### config.mk
export PLATFORM = ihp-sg13g2
export DESIGN_NAME = segment_led_interface_flat
export DESIGN_NICKNAME = d
export VERILOG_FILES = /design/src/rtl/segment_led_interface_if.sv /design/src/rtl/segment_led_interface.sv /design/src/flat_wrapper.sv
export SDC_FILE = /design/constraint.sdc
export NUM_CORES = 1
export LEC_CHECK = 0
export BUFFER_PORTS_ARGS = -buffer_cell sg13g2_buf_1
export CAP_MARGIN = 20
export CORE_AREA = 24 24 87 90
export CTS_BUF_LIST = sg13g2_buf_4
export CTS_CLUSTER_DIAMETER = 100
export DETAILED_ROUTE_END_ITERATION = 7
export DIE_AREA = 0 0 111 114
export GPL_TIMING_DRIVEN = 0
export PLACE_DENSITY = 0.39
export SLEW_MARGIN = 20
export SYNTH_ARGS = -nofsm -noshare
export SYNTH_HDL_FRONTEND = slang
export SYNTH_SLANG_ARGS = --single-unit
### constraint.sdc
create_clock -name clock -period 0.8 [get_ports clock]
set_input_delay 0.16 -clock clock [delete_from_list [all_inputs] [get_ports clock]]
set_output_delay 0.16 -clock clock [all_outputs]
set_load 0.1 [all_outputs]
### src/rtl/segment_led_interface_if.sv
// segment_led_interface_if: switch inputs and anode/cathode pins of the two-digit display
interface segment_led_interface_if;
  logic switch0;
  logic switch1;
  logic a0;
  logic a1;
  logic [3:0] count;
  logic [6:0] cathode;
  modport master(output switch0, switch1, input a0, a1, count, cathode);
  modport slave(input switch0, switch1, output a0, a1, count, cathode);
endinterface

### src/rtl/segment_led_interface.sv
// segment_led_interface: two-digit multiplexed 7-segment driver (record/play clip); define SWITCH_SYNC_EN to synchronize switches
module segment_led_interface #(
  parameter int REFRESH_BITS = 2
) (
  input logic clock,
  input logic reset,
  segment_led_interface_if.slave bus
);
  logic [REFRESH_BITS-1:0] rc;
  logic sw0, sw1, sel;
  logic [3:0] cnt_d;
  logic [6:0] cat_d;
`ifdef SWITCH_SYNC_EN
  logic [1:0] s0, s1;
  // two-flop synchronizers on the slide switches
  always_ff @(posedge clock or posedge reset)
    if (reset) begin
      s0 <= '0;
      s1 <= '0;
    end else begin
      s0 <= {s0[0], bus.switch0};
      s1 <= {s1[0], bus.switch1};
    end
  assign sw0 = s0[1];
  assign sw1 = s1[1];
`else
  assign sw0 = bus.switch0;
  assign sw1 = bus.switch1;
`endif
  assign sel = rc[REFRESH_BITS-1];
  assign cnt_d = (sel ? sw1 : sw0) ? 4'd2 : 4'd1;
  // active-low hex decode of the value about to be loaded into count
  always_comb begin
    cat_d = 7'h7F;
    case (cnt_d)
      4'h0: cat_d = 7'h01;
      4'h1: cat_d = 7'h4F;
      4'h2: cat_d = 7'h12;
      4'h3: cat_d = 7'h06;
      4'h4: cat_d = 7'h4C;
      4'h5: cat_d = 7'h24;
      4'h6: cat_d = 7'h20;
      4'h7: cat_d = 7'h0F;
      4'h8: cat_d = 7'h00;
      4'h9: cat_d = 7'h04;
      4'hA: cat_d = 7'h08;
      4'hB: cat_d = 7'h60;
      4'hC: cat_d = 7'h31;
      4'hD: cat_d = 7'h42;
      4'hE: cat_d = 7'h30;
      4'hF: cat_d = 7'h38;
      default: cat_d = 7'h7F;
    endcase
  end
  // refresh counter and registered outputs loaded from the current scan slot
  always_ff @(posedge clock or posedge reset)
    if (reset) begin
      rc <= '0;
      bus.a0 <= 1'b1;
      bus.a1 <= 1'b1;
      bus.count <= 4'h0;
      bus.cathode <= 7'h7F;
    end else begin
      rc <= rc + REFRESH_BITS'(1);
      bus.a0 <= sel;
      bus.a1 <= ~sel;
      bus.count <= cnt_d;
      bus.cathode <= cat_d;
    end
endmodule

### src/flat_wrapper.sv
// flat-port wrapper written by rule: the top's interface ports become plain ports
module segment_led_interface_flat 
#(
  parameter int REFRESH_BITS = 2
)
  (clock, reset, bus_switch0, bus_switch1, bus_a0, bus_a1, bus_count, bus_cathode);
  segment_led_interface_if bus_i ();
  input logic clock;
  input logic reset;
  input wire logic [$bits(bus_i.switch0)-1:0] bus_switch0;
  input wire logic [$bits(bus_i.switch1)-1:0] bus_switch1;
  output wire logic [$bits(bus_i.a0)-1:0] bus_a0;
  output wire logic [$bits(bus_i.a1)-1:0] bus_a1;
  output wire logic [$bits(bus_i.count)-1:0] bus_count;
  output wire logic [$bits(bus_i.cathode)-1:0] bus_cathode;
  assign bus_i.switch0 = bus_switch0;
  assign bus_i.switch1 = bus_switch1;
  assign bus_a0 = bus_i.a0;
  assign bus_a1 = bus_i.a1;
  assign bus_count = bus_i.count;
  assign bus_cathode = bus_i.cathode;
  segment_led_interface #(.REFRESH_BITS(REFRESH_BITS)) u_core (.clock(clock), .reset(reset), .bus(bus_i));
endmodule
==> results of run 1 <==
synth_stat cells, drive strengths merged:
library cell	number	area, µm²
dfrbpq	9	441
a21o	1	12.7
inv	8	43.5
buf	6	43.5
tielo	1	7.26
tiehi	1	7.26
a21oi	1	9.07
and2	1	9.07
xor2	1	14.5
power by group through the flow:
stage,combinational (mW),clock [mW],sequential (mW)
after global placement,0.130,0,0.607
after global routing,0.149,0.260,0.602
final,0.143,0.236,0.602
after CTS,0.141,0.243,0.602
after detailed placement,0.132,0,0.607
after floorplan,0.0959,0,0.624
cell families after synthesis:
| kind of cell | after synthesis | synth area share, % |
|---|---|---|
| and+or+nand+nor | 1 | 1.54 |
| other | 2 | 2.47 |
| buffers and inverters | 14 | 14.8 |
| AOI/OAI and AO/OA | 2 | 3.70 |
| xor gates and xnor gates | 1 | 2.47 |
| DFF | 9 | 75.0 |
state kept, by name (all words and copies together), names as in the netlist:
signal,flops
u_core.bus.a0,1
u_core.bus.a1,1
u_core.bus.cathode,3
u_core.bus.count,2
u_core.rc,2
per-stage QoR:
step	cells	hold slack [ns]	total power [mW]
floorplan	31	0.218	0.720
global placement	44	0.235	0.737
detailed placement	45	0.236	0.739
CTS	49	0.163	0.986
global route	49	0.173	1.01
finish	49	0.161	0.981
repair_timing:
action | in CTS | in global routing
pin swaps | 0 | 0
gates resized for setup | 13 | 1
endpoints found under the hold margin | 0 | 0
setup buffers | 0 | 0
endpoints found under the setup margin | 10 | 1
critical path: stages, from the launching register on:
cell and delay [ns]:
dfrbpq_1 0.18, inv_2 0.04, buf_2 0.07, buf_4 0.16
area by class of cell:
cell class              instances  area share, %
tie cells                       4           3.61
repair buffers                 14           18.1
inverters                       8           5.64
flip-flops and latches          9           54.9
clock inverters                 1          0.677
plain buffers                   6           6.09
multi-input cells               4           5.64
clock buffers                   3           5.42
layer usage:
| layer | track usage (%) | wire length [µm] | vias up |
|---|---|---|---|
| Metal3 | 2.81 | 576 | 0 |
| Metal4 | 0 | 0 | 0 |
| Metal2 | 2.31 | 517 | 74 |
| Metal5 | 0 | 0 | - |
| Metal1 | - | - | 117 |
final timing paths:
| check | startpoint | endpoint | slack (ns) | depth (start not counted) |
|---|---|---|---|---|
| worst max-delay path | u_core.bus.cathode[2]$_DFF_PP1_ | bus_cathode[2] | 0.04 | 3 |
| min in group asynchronous | reset | u_core.bus.count[0]$_DFF_PP0_ | 0.22 | 2 |
| worst max register to register | u_core.rc[1]$_DFF_PP0_ | u_core.bus.count[1]$_DFF_PP0_ | 0.28 | 2 |
| max in group asynchronous | reset | u_core.bus.cathode[5]$_DFF_PP1_ | 0.31 | 3 |
| worst min register to register | u_core.rc[1]$_DFF_PP0_ | u_core.bus.a1$_DFF_PP1_ | 0.25 | 0 |
| worst min-delay path | bus_switch0 | u_core.bus.cathode[4]$_DFF_PP1_ | 0.16 | 2 |
layout by cell type (no fill, tap or decap):
cell type	synthesis	final
a21oi_1	1	1
buf_2	0	10
buf_1	6	7
inv_1	8	8
a21o_1	1	1
xor2_1	1	1
buf_4	0	5
tielo	1	2
buf_8	0	1
inv_2	0	1
and2_1	1	1
dfrbpq_1	9	9
tiehi	1	2
==> flow_metrics.py, run 1 <==
metrics = {
    "synthesis": {
        "ys_types": 9,
        "yosysSeqAreaShare_pct": 75.0,
        "yosysWarnings": 1,
        "ys_seq_elements": 9,
        "netlist_area_um2": 588,
        "syn_area_per_cell_um2": 20.3,
        "synthCells": 29,
    },
    "power": {
        "pwr-share-comb_pct": 14.6,
        "p_seq_share_pct": 61.4,
        "sw_frac_of_total_pct": 21.6,
        "p_int_mw": 0.769,
        "irDropWorstVdd_uv": 6840,
        "p_clk_share_pct": 24.0,
        "p_switching_mw": 0.212,
        "leakagePower_nw": 189,
        "p_per_area_nw_per_um2": 1220,
    },
    "timing": {
        "hold_viol": 0,
        "setup_ws_ns": 0.0372,
        "slew_viol_final": 0,
        "setup_viol": 0,
        "drv_fanout": 0,
        "finClkSkew_ns": 0.00173,
        "layout_min_cycle_time_ns": 0.763,
        "worst_slew_pin_slew_ns": 0.219,
        "tns_ns": 0,
        "rsz0062_at_grt": "no",
        "max_freq_mhz": 1310,
        "period_share_pct": 95.3,
        "maxSlewHeadroom_pct": 91.3,
    },
    "clocking": {
        "clkLatencyLatePin_ns": 0.16,
        "numCtsBuffers": 3,
        "h-tree-depth": 1,
        "hold_buffers": 0,
        "clkSlewWorstSetupHoldPaths_ns": 0.04,
        "root_buffer": "buf_4",
        "cts_tree": "built",
        "clock_sinks": 9,
        "cts_buffer_depth": 2,
    },
    "finish": {
        "utilization_pct": 21.1,
        "final_cell_area_um2": 804,
        "num_antenna_cells": 0,
        "final.fill_count": 284,
        "multi_input_area_um2": 45.4,
        "drive_gt1_share_pct": 34.7,
        "nets": 54,
        "seqCellArea_um2": 441,
        "area_growth_pct": 36.7,
    },
    "global_route": {
        "grt_pass1_vias": 223,
        "grt_pass1_wl_mm": 1.48,
        "grt_util_all_layers_pct": 1.31,
        "antenna_found_initial": 0,
        "grt-ovfl-total": 0,
        "grt_max_degree": 9,
    },
    "route": {
        "ant_nets": 0,
        "first_iter_violations": 6,
        "drt-total-wl_mm": 1.09,
        "drc_errors": 0,
        "first_pass_iters": 2,
        "vias": 191,
        "wire_per_inst_um": 22.3,
        "avgViaCountPerCell": 3.90,
    },
    "floorplan": {
        "start_util_pct": 15.5,
        "fp.dieW_um": 111,
        "std_cell_rows": 16,
        "core_um2": 3800,
        "die_area_um2": 12700,
        "io_pins": 17,
        "die_h_um": 114,
        "n_tap_cell": 0,
    },
    "placement": {
        "gp_congestion": 0.491,
        "portBuffers": 13,
        "pre_cts_ws_ns": 0.0219,
        "postPlaceCellArea_um2": 711,
    },
    "critical_path": {
        "worst_setup_path_start_kind": "register",
        "cp.required_ns": 0.64,
        "worstPathMaxFanout": 4,
        "endpoint_kind": "primary output",
        "cp.arrival_ns": 0.60,
        "critPathKind": "reg2out",
    },
    "worst_hold_path": {
        "holdCritPathClass": "in2reg",
    },
    "job": {
        "cap_violations": 0,
    },
    "status": {
        "status": "finished, final reports clean",
    },
}
(Power assumes the default switching activity.)
==> run 2: changes to the inputs <==
Settings changed: ABC_AREA from default to 1, CORE_AREA 24 24 87 90 to 18 18 81 84, DIE_AREA 0 0 111 114 to 0 0 99 102, PLACE_DENSITY 0.39 to 0.4.
==> flow_metrics.py, run 2 <==
metrics = {
    "floorplan": {
        "core_um2": 4010,
        "fp.dieW_um": 99,
        "start_util_pct": 15.6,
        "n_tap_cell": 0,
        "std_cell_rows": 17,
        "die_area_um2": 10100,
        "io_pins": 17,
        "die_h_um": 102,
    },
    "placement": {
        "placed_cells": 50,
        "gp_congestion": 0.458,
        "postPlaceCellArea_um2": 748,
        "hpwl_um": 832,
        "portBuffers": 13,
        "pre_cts_ws_ns": 0.0271,
    },
    "timing": {
        "worst_slew_pin_slew_ns": 0.218,
        "setup_viol": 0,
        "slew_viol_final": 0,
        "tns_ns": 0,
        "drv_fanout": 0,
        "rsz0062_at_grt": "no",
        "period_share_pct": 91.6,
        "max_freq_mhz": 1370,
        "hold_viol": 0,
        "finClkSkew_ns": 0.00117,
        "layout_min_cycle_time_ns": 0.733,
        "maxSlewHeadroom_pct": 91.3,
        "setup_ws_ns": 0.0675,
    },
    "synthesis": {
        "yosysWarnings": 1,
        "synth_common_cells": "9 x dfrbpq_1, 9 x inv_1, 6 x buf_1, 4 x nand2_1, 2 x nand2_2",
        "synth_flop_cell": "dfrbpq_1",
        "syn_area_per_cell_um2": 18.4,
        "synthTopCellsByArea": "dfrbpq_1 71%, inv_1 7.8%, buf_1 7.0%",
        "synth_xor_area_share_pct": 2.33,
        "synth-simple-area-share_pct": 8.14,
        "synth_top_cell_by_area": "dfrbpq_1",
        "synth_comb_area_leader": "buffers and inverters",
        "ys_seq_elements": 9,
        "synthCells": 34,
        "synth-compound-area-share_pct": 0,
        "synth.top_cell.area_share_pct": 70.6,
        "yosysSeqAreaShare_pct": 70.6,
        "synthMuxAreaShare_pct": 0,
        "ys_types": 9,
        "netlist_area_um2": 624,
    },
    "clocking": {
        "clkSlewWorstSetupHoldPaths_ns": 0.04,
        "cts_buffer_depth": 2,
        "clock_sinks": 9,
        "h-tree-depth": 1,
        "clkLatencyLatePin_ns": 0.16,
        "post-cts-setup-buffers": 0,
        "cts_tree": "built",
        "hold_buffers": 0,
        "root_buffer": "buf_4",
        "numCtsBuffers": 3,
    },
    "critical_path": {
        "critPathKind": "reg2out",
        "cp.required_ns": 0.64,
        "timing.rr.end": "u_core.rc[1]$_DFF_PP0_",
        "endpoint_kind": "primary output",
        "worst_setup_path_start_kind": "register",
        "crit_start": "u_core.bus.cathode[4]$_DFF_PP1_",
        "rrSetupSlack_ns": 0.31,
        "r2r_cells": 1,
        "worstPathMaxFanout": 1,
        "cp.arrival_ns": 0.57,
        "r2r_start": "u_core.rc[1]$_DFF_PP0_",
    },
    "finish": {
        "largest_reg_flops": 3,
        "final_cell_area_um2": 864,
        "multi_input_area_um2": 65.3,
        "area_growth_pct": 38.4,
        "largest_register": "u_core.bus.cathode",
        "instances_no_fill": 54,
        "nets": 59,
        "seqCellArea_um2": 441,
        "num_antenna_cells": 0,
        "drive_gt1_share_pct": 37.0,
        "utilization_pct": 21.5,
        "layout_common_cells": "9 x inv_1, 9 x buf_2, 9 x dfrbpq_1",
        "final.fill_count": 289,
        "reg_top3": "u_core.bus.cathode x3, u_core.bus.count x2, u_core.rc x2",
    },
    "global_route": {
        "grt_util_all_layers_pct": 1.60,
        "grt-ovfl-total": 0,
        "grt_pass1_wl_mm": 1.57,
        "antenna_found_initial": 0,
        "grt_pass1_vias": 236,
        "grt_max_degree": 9,
    },
    "route": {
        "vias": 218,
        "wl_metal3_um": 540,
        "wire_per_inst_um": 18.9,
        "first_iter_violations": 5,
        "highest_layer": "Metal3",
        "wl_metal2_um": 481,
        "drc_errors": 0,
        "wl_metal4_um": 0,
        "ant_nets": 0,
        "first_pass_iters": 2,
        "drt-total-wl_mm": 1.02,
        "avgViaCountPerCell": 4.04,
    },
    "power": {
        "leakagePower_nw": 201,
        "irDropWorstVdd_uv": 1500,
        "p_per_area_nw_per_um2": 1150,
    },
    "worst_hold_path": {
        "hold_start": "bus_switch0",
        "min_to": "u_core.bus.cathode[2]$_DFF_PP1_",
        "hold_depth": 3,
        "holdCritPathClass": "in2reg",
    },
    "status": {
        "status": "finished, final reports clean",
    },
    "job": {
        "cap_violations": 0,
    },
}
==> run 2: timing repair <==
action / in CTS / in global routing
gates resized for setup: 13 / 4
pin swaps: 0 / 0
setup endpoints to repair: 10 / 4
==> run 2: worst max path at each step <==
stage / end / slack (ns) / depth (start not counted)
after floorplan: bus_cathode[2] / 0.03 / 2
after global placement: bus_cathode[2] / 0.04 / 3
after detailed placement: bus_cathode[2] / 0.03 / 3
after CTS: bus_cathode[2] / 0.02 / 3
after global routing: bus_cathode[2] / 0.02 / 3
final: bus_cathode[4] / 0.07 / 2
==> run 2: stage by stage <==
stage	hold WS [ns]	total power, mW
CTS	0.179	0.990
detailed placement	0.247	0.741
floorplan	0.236	0.722
global route	0.193	1.03
finish	0.178	0.992
global placement	0.244	0.739
==> run 2: final cells by class <==
| type | instances | share of cell area (%) |
|---|---|---|
| buffer | 6 | 5.67 |
| clock buffer | 3 | 5.04 |
| clock inverter | 1 | 0.630 |
| inverter | 10 | 7.14 |
| multi-input combinational | 7 | 7.56 |
| sequential | 9 | 51.1 |
| tie | 4 | 3.36 |
| timing repair buffer | 14 | 19.5 |
==> run 2: per-layer routing <==
layer,GRT usage [%],up-vias
Metal2,3.90,87
Metal3,2.60,0
Metal4,0,0
Metal5,0,-
Metal1,-,131
==> run 2: power by group <==
part	switching, mW	total (mW)	internal (mW)
Sequential	0.00185	0.602	0.600
Clock	0.0975	0.239	0.141
Combinational	0.117	0.152	0.0343
==> run 2: logic make-up after synthesis <==
| kind of cell | after synthesis |
|---|---|
| buf+inv | 16 |
| flops | 9 |
| simple gates | 6 |
| other cells | 2 |
| xor+xnor | 1 |
==> run 2: critical path, cell delays in order, from the launching register on <==
cell	delay [ns]
dfrbpq_1	0.17
inv_1	0.03
buf_2	0.21
